==> config.mk <==
export PLATFORM = asap7
export DESIGN_NAME = boa_pmu_sequencer_flat
export DESIGN_NICKNAME = d
export VERILOG_FILES = /design/src/rtl/boa_pmu_pkg.sv /design/src/rtl/boa_pmu_sequencer_if.sv /design/src/rtl/boa_sync2.sv /design/src/rtl/boa_pmu_sequencer.sv /design/src/flat_wrapper.sv
export SDC_FILE = /design/constraint.sdc
export NUM_CORES = 1
export LEC_CHECK = 0
export BUFFER_PORTS_ARGS = -buffer_cell BUFx2_ASAP7_75t_R
export CORE_MARGIN = 0.75
export CORE_UTILIZATION = 52
export CORNER = TC
export CTS_CLUSTER_DIAMETER = 10
export DETAILED_ROUTE_END_ITERATION = 8
export GPL_ROUTABILITY_DRIVEN = 0
export PLACE_DENSITY = 0.83
export SYNTH_ARGS = -nofsm -noshare
export SYNTH_HDL_FRONTEND = slang
export SYNTH_HIERARCHICAL = 1
export SYNTH_MINIMUM_KEEP_SIZE = 0
export SYNTH_SLANG_ARGS = --single-unit
==> constraint.sdc <==
# times in ps, capacitances in fF
create_clock -name clk -period 270 [get_ports clk]
set_input_delay 40.5 -clock clk [delete_from_list [all_inputs] [get_ports clk]]
set_output_delay 40.5 -clock clk [all_outputs]
set_load 1 [all_outputs]
==> src/rtl/boa_pmu_pkg.sv <==
// Shared types for the PMU sequencer: FSM state encoding, reset-cause
// encoding, and a small constant helper used to size the phase counter.
package boa_pmu_pkg;

    typedef enum logic [2:0] {
        PMU_RESET = 3'd0,
        PMU_RUN   = 3'd1,
        PMU_DRAIN = 3'd2,
        PMU_OFF   = 3'd3,
        PMU_WAKE  = 3'd4
    } pmu_state_t;

    typedef enum logic [1:0] {
        CAUSE_POR  = 2'd0,
        CAUSE_SOFT = 2'd1,
        CAUSE_WAKE = 2'd2
    } pmu_cause_t;

    // Largest of three phase lengths; the shared counter must hold any of them.
    function automatic int unsigned pmu_max3(input int unsigned a,
                                             input int unsigned b,
                                             input int unsigned c);
        int unsigned m;
        m = a;
        if (b > m) begin
            m = b;
        end else begin
            m = m;
        end
        if (c > m) begin
            m = c;
        end else begin
            m = m;
        end
        return m;
    endfunction

endpackage

==> src/rtl/boa_pmu_sequencer_if.sv <==
// pmu_bus: level requests from the CPU to the PMU. The CPU drives rst/shdn,
// the PMU sequencer only observes them.
interface pmu_bus;
    logic rst;
    logic shdn;

    modport CPU (output rst, output shdn);
    modport PMU (input  rst, input  shdn);
endinterface

==> src/rtl/boa_sync2.sv <==
// Two-flop synchroniser with asynchronous active-low clear, used to bring
// the asynchronous wake request into the always-on clock domain.
module boa_sync2 (
    input  logic clk,
    input  logic rst_n,
    input  logic d,
    output logic q
);

    logic meta_r;
    logic sync_r;

    // Two-stage capture; the first stage may go metastable, the second resolves it.
    always_ff @(posedge clk or negedge rst_n) begin
        if (!rst_n) begin
            meta_r <= 1'b0;
            sync_r <= 1'b0;
        end else begin
            meta_r <= d;
            sync_r <= meta_r;
        end
    end

    assign q = sync_r;

endmodule

==> src/rtl/boa_pmu_sequencer.sv <==
// PMU-side sequencer: stretches power-on reset, services soft-reset and
// shutdown requests from the CPU, drains traffic before power-off, and
// restores power plus a full reset episode on wake. Records the cause of
// the last reset and whether the last drain timed out.
module boa_pmu_sequencer
    import boa_pmu_pkg::*;
#(
    parameter int unsigned RST_CYCLES    = 32'd16,
    parameter int unsigned DRAIN_TIMEOUT = 32'd256,
    parameter int unsigned PWR_SETTLE    = 32'd64
) (
    input  logic       clk,
    input  logic       rst,
    pmu_bus.PMU        pmb,
    input  logic       wake,
    input  logic       quiesce_ack,
    output logic       sys_rst,
    output logic       pwr_en,
    output logic       quiesce_req,
    output logic [1:0] cause,
    output logic       drain_to,
    output logic [2:0] state_o
);

    localparam int CNT_W = $clog2(pmu_max3(RST_CYCLES, DRAIN_TIMEOUT, PWR_SETTLE)) + 1;

    localparam logic [CNT_W-1:0] RST_LOAD   = CNT_W'(RST_CYCLES - 32'd1);
    localparam logic [CNT_W-1:0] DRAIN_LOAD = CNT_W'(DRAIN_TIMEOUT - 32'd1);
    localparam logic [CNT_W-1:0] WAKE_LOAD  = CNT_W'(PWR_SETTLE - 32'd1);
    localparam logic [CNT_W-1:0] CNT_ZERO   = {CNT_W{1'b0}};
    localparam logic [CNT_W-1:0] CNT_ONE    = {{(CNT_W-1){1'b0}}, 1'b1};

    pmu_state_t       state_r,   state_nxt_s;
    logic [CNT_W-1:0] cnt_r,     cnt_nxt_s;
    pmu_cause_t       cause_r,   cause_nxt_s;
    logic             drain_to_r, drain_to_nxt_s;
    logic             sys_rst_r, sys_rst_nxt_s;
    logic             pwr_en_r,  pwr_en_nxt_s;
    logic             quiesce_r, quiesce_nxt_s;
    logic             wake_s;
    logic             cnt_zero_s;
    logic [CNT_W-1:0] cnt_dec_s;

    boa_sync2 u_wake_sync (
        .clk   (clk),
        .rst_n (rst),
        .d     (wake),
        .q     (wake_s)
    );

    assign cnt_zero_s = (cnt_r == CNT_ZERO);
    assign cnt_dec_s  = cnt_r - CNT_ONE;

    // Next-state, counter and status-record logic for the sequencing FSM.
    always_comb begin
        state_nxt_s    = state_r;
        cnt_nxt_s      = cnt_r;
        cause_nxt_s    = cause_r;
        drain_to_nxt_s = drain_to_r;
        case (state_r)
            PMU_RESET: begin
                // Requests and wake are deliberately ignored while reset is held.
                if (cnt_zero_s) begin
                    state_nxt_s = PMU_RUN;
                end else begin
                    cnt_nxt_s = cnt_dec_s;
                end
            end
            PMU_RUN: begin
                // Shutdown outranks soft reset when both arrive together.
                if (pmb.shdn) begin
                    state_nxt_s = PMU_DRAIN;
                    cnt_nxt_s   = DRAIN_LOAD;
                end else if (pmb.rst) begin
                    state_nxt_s = PMU_RESET;
                    cnt_nxt_s   = RST_LOAD;
                    cause_nxt_s = CAUSE_SOFT;
                end else begin
                    state_nxt_s = PMU_RUN;
                end
            end
            PMU_DRAIN: begin
                // Once committed, shutdown completes; an ack on the expiry cycle still counts.
                if (quiesce_ack) begin
                    state_nxt_s    = PMU_OFF;
                    drain_to_nxt_s = 1'b0;
                end else if (cnt_zero_s) begin
                    state_nxt_s    = PMU_OFF;
                    drain_to_nxt_s = 1'b1;
                end else begin
                    cnt_nxt_s = cnt_dec_s;
                end
            end
            PMU_OFF: begin
                if (wake_s) begin
                    state_nxt_s = PMU_WAKE;
                    cnt_nxt_s   = WAKE_LOAD;
                end else begin
                    state_nxt_s = PMU_OFF;
                end
            end
            PMU_WAKE: begin
                if (cnt_zero_s) begin
                    state_nxt_s = PMU_RESET;
                    cnt_nxt_s   = RST_LOAD;
                    cause_nxt_s = CAUSE_WAKE;
                end else begin
                    cnt_nxt_s = cnt_dec_s;
                end
            end
            default: begin
                state_nxt_s = PMU_RESET;
                cnt_nxt_s   = RST_LOAD;
            end
        endcase
    end

    // Output decode from the next state so outputs switch on the same edge as the state.
    always_comb begin
        sys_rst_nxt_s = 1'b1;
        pwr_en_nxt_s  = 1'b1;
        quiesce_nxt_s = 1'b0;
        case (state_nxt_s)
            PMU_RESET: begin
                sys_rst_nxt_s = 1'b1;
            end
            PMU_RUN: begin
                sys_rst_nxt_s = 1'b0;
            end
            PMU_DRAIN: begin
                sys_rst_nxt_s = 1'b0;
                quiesce_nxt_s = 1'b1;
            end
            PMU_OFF: begin
                // Keep the system in reset whenever its power is removed.
                pwr_en_nxt_s = 1'b0;
            end
            PMU_WAKE: begin
                sys_rst_nxt_s = 1'b1;
            end
            default: begin
                sys_rst_nxt_s = 1'b1;
            end
        endcase
    end

    // State, counter, status and registered outputs.
    always_ff @(posedge clk or negedge rst) begin
        if (!rst) begin
            state_r    <= PMU_RESET;
            cnt_r      <= RST_LOAD;
            cause_r    <= CAUSE_POR;
            drain_to_r <= 1'b0;
            sys_rst_r  <= 1'b1;
            pwr_en_r   <= 1'b1;
            quiesce_r  <= 1'b0;
        end else begin
            state_r    <= state_nxt_s;
            cnt_r      <= cnt_nxt_s;
            cause_r    <= cause_nxt_s;
            drain_to_r <= drain_to_nxt_s;
            sys_rst_r  <= sys_rst_nxt_s;
            pwr_en_r   <= pwr_en_nxt_s;
            quiesce_r  <= quiesce_nxt_s;
        end
    end

    assign sys_rst     = sys_rst_r;
    assign pwr_en      = pwr_en_r;
    assign quiesce_req = quiesce_r;
    assign cause       = cause_r;
    assign drain_to    = drain_to_r;
    assign state_o     = state_r;

endmodule

==> src/flat_wrapper.sv <==
// flat-port wrapper written by rule: the top's interface ports become plain ports
module boa_pmu_sequencer_flat import boa_pmu_pkg::*;
#(
    parameter int unsigned RST_CYCLES    = 32'd16,
    parameter int unsigned DRAIN_TIMEOUT = 32'd256,
    parameter int unsigned PWR_SETTLE    = 32'd64
)
  (clk, rst, wake, quiesce_ack, sys_rst, pwr_en, quiesce_req, cause, drain_to, state_o, pmb_rst, pmb_shdn);
  pmu_bus pmb_i ();
  input  logic clk;
  input  logic rst;
  input  logic wake;
  input  logic quiesce_ack;
  output logic sys_rst;
  output logic pwr_en;
  output logic quiesce_req;
  output logic [1:0] cause;
  output logic drain_to;
  output logic [2:0] state_o;
  input wire logic [$bits(pmb_i.rst)-1:0] pmb_rst;
  input wire logic [$bits(pmb_i.shdn)-1:0] pmb_shdn;
  assign pmb_i.rst = pmb_rst;
  assign pmb_i.shdn = pmb_shdn;
  boa_pmu_sequencer #(.RST_CYCLES(RST_CYCLES), .DRAIN_TIMEOUT(DRAIN_TIMEOUT), .PWR_SETTLE(PWR_SETTLE)) u_core (.clk(clk), .rst(rst), .pmb(pmb_i), .wake(wake), .quiesce_ack(quiesce_ack), .sys_rst(sys_rst), .pwr_en(pwr_en), .quiesce_req(quiesce_req), .cause(cause), .drain_to(drain_to), .state_o(state_o));
endmodule
==> results.txt, run 1 <==
----------------------------------------------------
[Status]
  Result of the run ... finished, final reports clean

[Timing]
  Max-slew violation count ... 0
  F_max ... 3753 MHz
  Measured slew at the worst slew-check pin ... 94.20 ps
  Total Negative Setup Slacks ... 0 ps
  Relative slew slack ... 70.56%
  Min Clock Period, post-route ... 266.5 ps
  Final Hold Viols ... 0
  Post-route setup slack ... 3.531 ps
  Period utilisation layout ... 98.69%
  Final setup violation count ... 0
  Unrepaired setup endpoints after global routing ... false
  Skew final ... 4.195 ps

[Synth]
  Instance count of the mapped netlist ... 111
  Mean post-synth cell area ... 0.1492 um^2
  Share of the yosys chip area belonging to registers ... 45.77%
  Netlist area before placement ... 16.56 um^2
  Post-synthesis cell type with the largest combined area ... DFFASRHQNx1_ASAP7_75t_R
  Largest cells by area after synthesis ... DFFASRHQNx1_ASAP7_75t_R, INVx1_ASAP7_75t_R, AO21x1_ASAP7_75t_R
  Number of distinct library cell variants in the gate-level netlist after synthesis ... 34
  Yosys top cell area share ... 45.77%
  Number of flip-flops and latches in the synthesized netlist ... 20
  Synth warn ... 34

[Floorplan]
  Die outline width ... 7.143 um
  Area of the die ... 51.02 um^2
  I/O pin count ... 15
  Initial Utilization ... 54.62%
  Site row count ... 20
  Height of the chip ... 7.143 um
  Area of the core ... 30.33 um^2

[Clock network]
  Num CTS Buffers ... 3
  Post-CTS clock slew at the launch and capture registers of the worst setup and hold paths ... 35 ps
  CTS Root Buffer Type ... BUFx2_ASAP7_75t_R
  # H-tree levels ... 1
  Clock Latency Late Sink ... 47 ps
  CTS tree ... built
  Num Clock Sinks ... 20
  # resized after CTS ... 0
  Buffers from clock root to sink, at most ... 2

[Detailed routing]
  Number of DRC violations after detailed-routing iteration 0 ... 20
  Length of routed wiring on M2 ... 102 um
  Wirelength, routed ... 276 um
  M4 WL post-DR ... 18 um
  Routed vias/inst ... 5.635
  Total number of vias ... 1,127
  DRC ... 0
  M3 WL post-DR ... 144 um
  Max layer used ... M5
  Count of nets left with antenna violations after detail routing ... 0
  First-pass iteration count of the detailed router ... 3
  Average wire length per cell after detail routing ... 1.380 um

[Worst setup path]
  Data required time of the critical path ... 301 ps
  Sort of element at the end of the critical path ... flop
  Worst EP arrival ... 298 ps
  Cell at the slowest stage of the critical path ... DFFASRHQNx1_ASAP7_75t_R
  Dominant cell type by count on the critical path ... BUFx3_ASAP7_75t_R
  Chain of cells forming the critical path ... BUFx3 -> AND5x2 -> NOR3x2 -> BUFx3 -> OAI21x1 -> AO22x2
  Critical path startpoint category ... flop
  Largest stage delay, worst path ... 80 ps
  Type of the setup path with the least slack ... reg2reg
  Critical path peak fanout ... 9

[Final layout]
  Post-layout net count ... 167
  Util after Layout ... 68.65%
  Post-synthesis to final-layout area growth ... 25.70%
  Number of antenna diodes ... 0
  Leading cell types in the layout, fill and taps excluded ... DFFASRHQNx1_ASAP7_75t_R, TIEHIx1_ASAP7_75t_R, BUFx2_ASAP7_75t_R
  Final standard cell count with taps included and fillers excluded ... 200
  Share of cells above drive strength 1 ... 39.38%

[Power and ir drop]
  Design Power ... 455.4 uW
  IR drop worst, VDD ... 12,420 uV
  Static leakage ... 0.01492 uW
  Power density over the cells ... 21,870 nW/um^2

[Global routing]
  Largest net degree at the start of global routing ... 21
  Total Routing Usage GR ... 7.395%
  Via count of the first global-routing pass ... 1,133
  Residual overflow from global routing ... 0
  Wire length of the first global-routing pass ... 479 um

[Place]
  Hpwl dp ... 217.4 um
  Count of input and output buffers ... 14
  Post-placement setup slack ... 11.48 ps
  Placed Cells incl. Taps ... 192

[Worst hold path]
  Tightest Hold Check Type ... in2reg

[Job]
  Max cap viols ... 0

----------------------------------------------------
where the power goes:
group | internal [uW] | total [uW] | switching, uW
sequential | 126 | 148 | 21.5
clock | 23.9 | 50.9 | 27.1
combinational | 129 | 257 | 128
total | 279 | 455 | 176
repair_timing:
item                                   4_1_cts  5_1_grt
setup buffers                                0        2
hold buffers                                 2        0
setup endpoints to repair                    0        1
endpoints found under the hold margin        7        0
worst max-delay path: cells and delay by family (launching register included):
kind	cells	cell delay (ps)
AO/OA/AOI/OAI	2	32
buffers and inverters	2	65
flip-flops	1	80
AND/OR/NAND/NOR	2	73
routing by layer:
layer / vias up / GRT usage [%]
M5: 0 / 3.273
M2: 611 / 16.68
M1: 451 / -
M4: 11 / 1.998
M3: 54 / 14.54
M7: - / 0
M6: 0 / 0
state kept, by name, summed over array words and instances, names as in the netlist:
register / flops
u_core/cnt_r: 9
u_core/cause: 2
u_core/sys_rst: 1
u_core/state_o: 3
u_core/quiesce_req: 1
u_core/pwr_en: 1
u_core/u_wake_sync/q: 1
u_core/drain_to: 1
u_core/u_wake_sync/meta_r: 1
area by class of cell:
class | count | area [um^2]
Timing Repair Buffer | 32 | 2.566
Clock buffer | 4 | 0.3937
Inverter | 23 | 1.152
Fill cell | 153 | 9.506
Tap cell | 40 | 1.166
Multi-Input combinational cell | 61 | 7.086
Tie cell | 20 | 0.8748
Sequential cell | 20 | 7.582
path summary, 6_finish.rpt:
path,start,end,slack [ps],cells past startpoint
worst max-delay path,u_core/state_o[0],u_core/cnt_r[7],4,6
worst min-delay path,wake,u_core/u_wake_sync/meta_r,4,2
worst max register to register,u_core/state_o[0],u_core/cnt_r[7],4,6
worst min register to register,u_core/u_wake_sync/meta_r,u_core/u_wake_sync/q,50,1
max in group asynchronous,rst,u_core/cnt_r[0],204,2
min in group asynchronous,rst,u_core/drain_to,13,2
per-stage QoR:
step                area (um^2)  hold slack [ps]
finish                    20.82            4.230
global route              20.82            2.142
CTS                       20.65            3.703
detailed placement        20.11            45.99
global placement          20.11            46.01
floorplan                 17.35            13.83
cell usage after synthesis:
cell type / number
OR2x2_ASAP7_75t_R: 1
AND5x2_ASAP7_75t_R: 2
OA21x2_ASAP7_75t_R: 6
AND4x1_ASAP7_75t_R: 2
AOI21x1_ASAP7_75t_R: 5
INVx1_ASAP7_75t_R: 18
AO22x1_ASAP7_75t_R: 1
BUFx2_ASAP7_75t_R: 1
BUFx12f_ASAP7_75t_R: 1
OA211x2_ASAP7_75t_R: 1
INVx2_ASAP7_75t_R: 2
INVx5_ASAP7_75t_R: 1
NOR3x2_ASAP7_75t_R: 1
DFFASRHQNx1_ASAP7_75t_R: 20
OR3x1_ASAP7_75t_R: 3
AO32x1_ASAP7_75t_R: 1
OAI21x1_ASAP7_75t_R: 3
AO22x2_ASAP7_75t_R: 2
INVx3_ASAP7_75t_R: 2
NAND3x1_ASAP7_75t_R: 1
AO21x1_ASAP7_75t_R: 7
NOR2x1_ASAP7_75t_R: 3
BUFx6f_ASAP7_75t_R: 1
OA22x2_ASAP7_75t_R: 1
OR4x1_ASAP7_75t_R: 1
AO221x1_ASAP7_75t_R: 1
AND3x1_ASAP7_75t_R: 4
BUFx3_ASAP7_75t_R: 2
XNOR2x2_ASAP7_75t_R: 1
TIEHIx1_ASAP7_75t_R: 2
AND4x2_ASAP7_75t_R: 4
OAI22x1_ASAP7_75t_R: 3
AND2x2_ASAP7_75t_R: 3
NAND2x1_ASAP7_75t_R: 4
cells by family after synthesis:
logic type / Yosys count / share of synthesized area (%)
other cells: 2 / 0.5282
compound gates: 31 / 21.39
simple gates: 29 / 20.42
buf+inv: 28 / 10.92
flops: 20 / 45.77
xor+xnor: 1 / 0.9683
Power figures use the tool's default switching activity.
==> inputs of run 2 (changes only) <==
==> constraint.sdc (replaced) <==
# times in ps, capacitances in fF
create_clock -name clk -period 270 [get_ports clk]
set_input_delay 0 -clock clk [delete_from_list [all_inputs] [get_ports clk]]
set_output_delay 0 -clock clk [all_outputs]
set_load 1 [all_outputs]
==> run 2 against run 1 <==
Compared with the run above:
- die area unchanged
- sequential cell count unchanged
- power is 0.50% higher
- sequential share of layout area is 0.99 points lower
- critical endpoint unchanged
- highest routed layer unchanged
- largest power group unchanged
- clock-buffer cell count is the same
- worst hold slack worse by 2.0 ps
- clock power is essentially flat
==> results.txt, run 2 (synthesis gave the netlist of run 1 again) <==
----------------------------------------------------
[Worst setup path]
  Type of the setup path with the least slack ... reg2reg
  Critical path peak fanout ... 9
  Worst EP arrival ... 299 ps
  Chain of cells forming the critical path ... BUFx3 -> AND5x2 -> NOR3x2 -> BUFx3 -> OAI21x1 -> AO22x2
  Critical path startpoint category ... flop
  Cell family with most CP delay ... flip-flops
  Sort of element at the end of the critical path ... flop
  Dominant cell type by count on the critical path ... BUFx3_ASAP7_75t_R
  Cell at the slowest stage of the critical path ... DFFASRHQNx1_ASAP7_75t_R
  Slack of the worst reg-to-reg path ... 2 ps
  Critical path buffers and inverters ... 2
  Largest stage delay, worst path ... 80 ps
  Data required time of the critical path ... 301 ps

[Power and ir drop]
  Design Power ... 457.7 uW
  Power density over the cells ... 21,380 nW/um^2
  IR drop worst, VDD ... 12,400 uV
  Static leakage ... 0.01546 uW

[Floorplan]
  Die outline width ... 7.143 um
  Height of the chip ... 7.143 um
  Area of the die ... 51.02 um^2
  Initial Utilization ... 54.62%
  Site row count ... 20
  Area of the core ... 30.33 um^2
  I/O pin count ... 15

[Final layout]
  Leading cell types in the layout, fill and taps excluded ... BUFx2_ASAP7_75t_R, DFFASRHQNx1_ASAP7_75t_R, TIEHIx1_ASAP7_75t_R
  Leading cell type in the layout, fill and taps excluded ... BUFx2_ASAP7_75t_R
  Reg with most FFs ... u_core/cnt_r
  Number of antenna diodes ... 0
  Post-synthesis to final-layout area growth ... 29.22%
  Number of flip-flops in the largest register ... 9
  Share of cells above drive strength 1 ... 42.26%
  Post-layout net count ... 175

[Timing]
  Measured slew at the worst slew-check pin ... 96.22 ps
  Skew final ... 4.192 ps
  Min Clock Period, post-route ... 267.5 ps
  Relative slew slack ... 69.93%
  Max-slew violation count ... 0
  F_max ... 3738 MHz
  Final Hold Viols ... 0
  Final setup violation count ... 0
  Period utilisation layout ... 99.08%
  Worst hold margin ... 2.200 ps
  Unrepaired setup endpoints after global routing ... false

[Job]
  Max cap viols ... 0

[Clock network]
  Post-CTS clock slew at the launch and capture registers of the worst setup and hold paths ... 35 ps
  Clock Latency Late Sink ... 47 ps
  # H-tree levels ... 1
  CTS Root Buffer Type ... BUFx2_ASAP7_75t_R
  Num CTS Buffers ... 3
  Buffers from clock root to sink, at most ... 2
  Num Clock Sinks ... 20
  CTS tree ... built

[Detailed routing]
  Count of nets left with antenna violations after detail routing ... 0
  Number of DRC violations after detailed-routing iteration 0 ... 32
  DRC ... 0
  First-pass iteration count of the detailed router ... 2
  Average wire length per cell after detail routing ... 1.389 um
  Total number of vias ... 1,178
  Routed vias/inst ... 5.663
  Wirelength, routed ... 289 um

[Global routing]
  Total Routing Usage GR ... 7.804%
  Via count of the first global-routing pass ... 1,171
  Wire length of the first global-routing pass ... 503 um
  Residual overflow from global routing ... 0
  Largest net degree at the start of global routing ... 21

[Place]
  Hpwl dp ... 217.4 um
  Count of input and output buffers ... 14

[Worst hold path]
  Tightest Hold Check Type ... in2reg

[Status]
  Result of the run ... finished, final reports clean

----------------------------------------------------
run 2: path summary, 6_finish.rpt:
check,start,endpoint,cells after the start
max,u_core/state_o[0],u_core/cnt_r[7],6
min,pmb_rst,u_core/cause[1],4
max reg2reg,u_core/state_o[0],u_core/cnt_r[7],6
min reg2reg,u_core/u_wake_sync/meta_r,u_core/u_wake_sync/q,1
max in group asynchronous,rst,u_core/cnt_r[3],4
min in group asynchronous,rst,u_core/state_o[1],4
run 2: layer usage:
layer  up-vias  global-route usage [%]  routed length [um]  share of wire, %
M7           -                       0                   0                 0
M3          51                   15.88                 153                53
M6           0                       0                   0                 0
M2         647                   17.28                 105                36
M4          13                   1.998                  18               6.2
M5           0                   3.187                  11               3.8
M1         467                       -                   -                 -
run 2: final cells by class:
type	instances	area [um^2]
timing repair buffer	40	3.149
clock buffer	4	0.3937
sequential	20	7.582
fill	150	8.923
tap	40	1.166
tie	20	0.8748
inverter	23	1.152
multi-input combinational	61	7.086
run 2: through the flow:
| step | area, um^2 | setup TNS [ps] | cells | util [%] | setup slack (ps) |
|---|---|---|---|---|---|
| finish | 21.40 | 0 | 208 | 70.58 | 2.478 |
| global route | 21.40 | 0 | 208 | 70.58 | 0.5571 |
| CTS | 21.23 | 0 | 206 | 70.00 | 3.264 |
| detailed placement | 20.11 | 0 | 192 | 66.30 | 11.48 |
| global placement | 20.11 | 0 | 192 | 66.30 | 12.72 |
| floorplan | 17.35 | -3.592 | 129 | - | -1.888 |
run 2: timing repair:
| action | 4_1_cts | 5_1_grt |
|---|---|---|
| hold buffers | 10 | 0 |
| endpoints found under the setup margin | 0 | 1 |
| setup buffers | 0 | 2 |
| hold endpoints to repair | 26 | 0 |
| gates resized for setup | 0 | 0 |
run 2: worst register-to-register path: stages (launching register included):
cell and delay (ps):
DFFASRHQNx1_ASAP7_75t_R 80, BUFx3_ASAP7_75t_R 32, AND5x2_ASAP7_75t_R 46, NOR3x2_ASAP7_75t_R 28
BUFx3_ASAP7_75t_R 35, OAI21x1_ASAP7_75t_R 10, AO22x2_ASAP7_75t_R 22
run 2: power breakdown:
part	internal [uW]	total [uW]	leakage, uW	switching, uW
registers	126	148	0.00346	21.7
logic	131	259	0.0116	129
clock network	23.9	50.8	0.000443	26.9
==> inputs of run 3 (changes only) <==
--- a/config.mk
+++ b/config.mk
@@ -7,12 +7,12 @@
 export LEC_CHECK = 0
 export BUFFER_PORTS_ARGS = -buffer_cell BUFx2_ASAP7_75t_R
 export CORE_MARGIN = 0.75
-export CORE_UTILIZATION = 52
+export CORE_UTILIZATION = 56
 export CORNER = TC
 export CTS_CLUSTER_DIAMETER = 10
 export DETAILED_ROUTE_END_ITERATION = 8
 export GPL_ROUTABILITY_DRIVEN = 0
-export PLACE_DENSITY = 0.83
+export PLACE_DENSITY = 0.85
 export SYNTH_ARGS = -nofsm -noshare
 export SYNTH_HDL_FRONTEND = slang
 export SYNTH_HIERARCHICAL = 1
==> constraint.sdc (replaced) <==
# times in ps, capacitances in fF
create_clock -name clk -period 290 [get_ports clk]
set_input_delay 0 -clock clk [delete_from_list [all_inputs] [get_ports clk]]
set_output_delay 0 -clock clk [all_outputs]
set_load 1 [all_outputs]
==> run 3 against run 2 <==
Compared with the run above:
- clock skew shrank 0.29 ps
- maximum frequency fell by 4.4%
- clock-buffer cell count shrank 1
- cell count fell by 3.8%
- power fell by 13%
- sequential cell count unchanged
- clock power decreased by 31%
- sequential power decreased by 5%
- wire length down 2.1%
- first-iteration DRC count is 53% lower
- combinational power down 14%
- die area fell by 5.7%
- critical endpoint unchanged
- largest power group unchanged
==> results.txt, run 3 (synthesis gave the netlist of run 1 again) <==
----------------------------------------------------
[Global routing]
  Total Routing Usage GR ... 7.927%
  Largest net degree at the start of global routing ... 21
  Wire length of the first global-routing pass ... 497 um
  Residual overflow from global routing ... 0
  Via count of the first global-routing pass ... 1,208

[Detailed routing]
  Routed vias/inst ... 6.080
  Total number of vias ... 1,216
  Average wire length per cell after detail routing ... 1.415 um
  DRC ... 0
  Wirelength, routed ... 283 um
  First-pass iteration count of the detailed router ... 2
  Count of nets left with antenna violations after detail routing ... 0
  Number of DRC violations after detailed-routing iteration 0 ... 15

[Final layout]
  Post-synthesis to final-layout area growth ... 25.18%
  Post-layout net count ... 170
  Number of flip-flops in the largest register ... 9
  Final standard cell count with taps included and fillers excluded ... 200
  Share of cells above drive strength 1 ... 40.12%
  Filler cell count in the final layout ... 142
  Leading cell types in the layout, fill and taps excluded ... BUFx2_ASAP7_75t_R, DFFASRHQNx1_ASAP7_75t_R, TIEHIx1_ASAP7_75t_R
  Reg area ... 7.582 um^2
  Multi-input gate area in the final layout ... 7.086 um^2
  Number of antenna diodes ... 0
  Final Instance Area ... 20.73 um^2
  Reg with most FFs ... u_core/cnt_r
  Leading cell type in the layout, fill and taps excluded ... BUFx2_ASAP7_75t_R

[Clock network]
  Post-CTS setup-driven buffer insertion count ... 0
  # resized after CTS ... 0
  Clock Latency Late Sink ... 46 ps
  CTS tree ... built
  Num CTS Buffers ... 3
  # H-tree levels ... 1
  Buffers from clock root to sink, at most ... 2
  Num Clock Sinks ... 20
  CTS Root Buffer Type ... BUFx2_ASAP7_75t_R
  Post-CTS clock slew at the launch and capture registers of the worst setup and hold paths ... 33 ps

[Worst setup path]
  Data required time of the critical path ... 321 ps
  Critical path peak fanout ... 9
  Sort of element at the end of the critical path ... flop
  Timing startpoint of the critical path ... u_core/cnt_r[4]
  Worst EP arrival ... 310 ps
  Worst reg2reg startpoint ... u_core/cnt_r[4]
  Type of the setup path with the least slack ... reg2reg
  Critical path startpoint category ... flop

[Power and ir drop]
  Power density over the cells ... 19,240 nW/um^2
  IR drop worst, VDD ... 9833 uV
  Static leakage ... 0.01452 uW

[Floorplan]
  I/O pin count ... 15
  Die outline width ... 6.938 um
  Area of the core ... 27.70 um^2
  Height of the chip ... 6.938 um
  Site row count ... 19
  Area of the die ... 48.14 um^2
  Initial Utilization ... 59.79%

[Place]
  Hpwl dp ... 212.3 um
  Post-place instance area ... 19.79 um^2
  Placed Cells incl. Taps ... 187
  Count of input and output buffers ... 14

[Timing]
  Skew final ... 3.901 ps
  Relative slew slack ... 70.30%
  Period utilisation layout ... 96.47%
  Measured slew at the worst slew-check pin ... 95.04 ps
  Unrepaired setup endpoints after global routing ... false
  Final setup violation count ... 0
  F_max ... 3575 MHz
  Final Hold Viols ... 0
  Min Clock Period, post-route ... 279.7 ps
  Total Negative Setup Slacks ... 0 ps
  Max-slew violation count ... 0

[Job]
  Max cap viols ... 0

[Worst hold path]
  Tightest Hold Check Type ... in2reg
  Hold path startpoint ... quiesce_ack

[Status]
  Result of the run ... finished, final reports clean

----------------------------------------------------
==> run 3: path summary, 6_finish.rpt <==
kind	to	slack, ps	cells past startpoint
setup / recovery	u_core/cnt_r[7]	10	6
min in group asynchronous	u_core/cnt_r[6]	9	4
hold / removal	u_core/drain_to	5	4
setup reg to reg	u_core/cnt_r[7]	10	6
max in group asynchronous	u_core/pwr_en	228	4
hold reg to reg	u_core/u_wake_sync/q	51	1
==> run 3: metal layers <==
metal  wire, um  up-vias  track usage [%]
M1            -      456                -
M2           96      666            16.60
M3          153       83            17.16
M4           25       11            2.310
M5            7        0            2.476
M6            0        0                0
M7            0        -                0
==> run 3: timing repair <==
action,4_1_cts,5_1_grt
hold buffers,10,0
endpoints found under the hold margin,26,0
endpoints found under the setup margin,0,0
==> run 3: through the flow <==
step	util (%)	worst slack (ps)	power [uW]	hold slack, ps
floorplan	-	12.90	320.3	-26.67
global placement	71.42	24.19	359.3	5.471
detailed placement	71.42	18.93	363.2	5.534
CTS	74.84	12.12	399.1	4.328
global route	74.84	7.238	415.4	3.733
finish	74.84	10.25	398.8	4.699
==> run 3: final cells by class <==
class	instances	share of cell area (%)
Sequential cell	20	36.57
Inverter	23	5.556
Timing Repair Buffer	35	13.08
Clock buffer	3	1.055
Multi-Input combinational cell	61	34.18
Tap cell	38	5.345
Tie cell	20	4.219
==> run 3: worst max-delay path, cell delays in order, from the launching register on <==
cell and delay, ps:
DFFASRHQNx1_ASAP7_75t_R 71, AND4x2_ASAP7_75t_R 48, AND5x2_ASAP7_75t_R 46, NOR3x2_ASAP7_75t_R 31
BUFx3_ASAP7_75t_R 34, OAI21x1_ASAP7_75t_R 9, AO22x2_ASAP7_75t_R 22
==> run 3: report_power, final <==
group | switching, uW | internal (uW) | total [uW]
combinational | 114 | 110 | 224
sequential | 23.0 | 118 | 140
clock | 23.9 | 10.8 | 34.8
total | 161 | 238 | 399
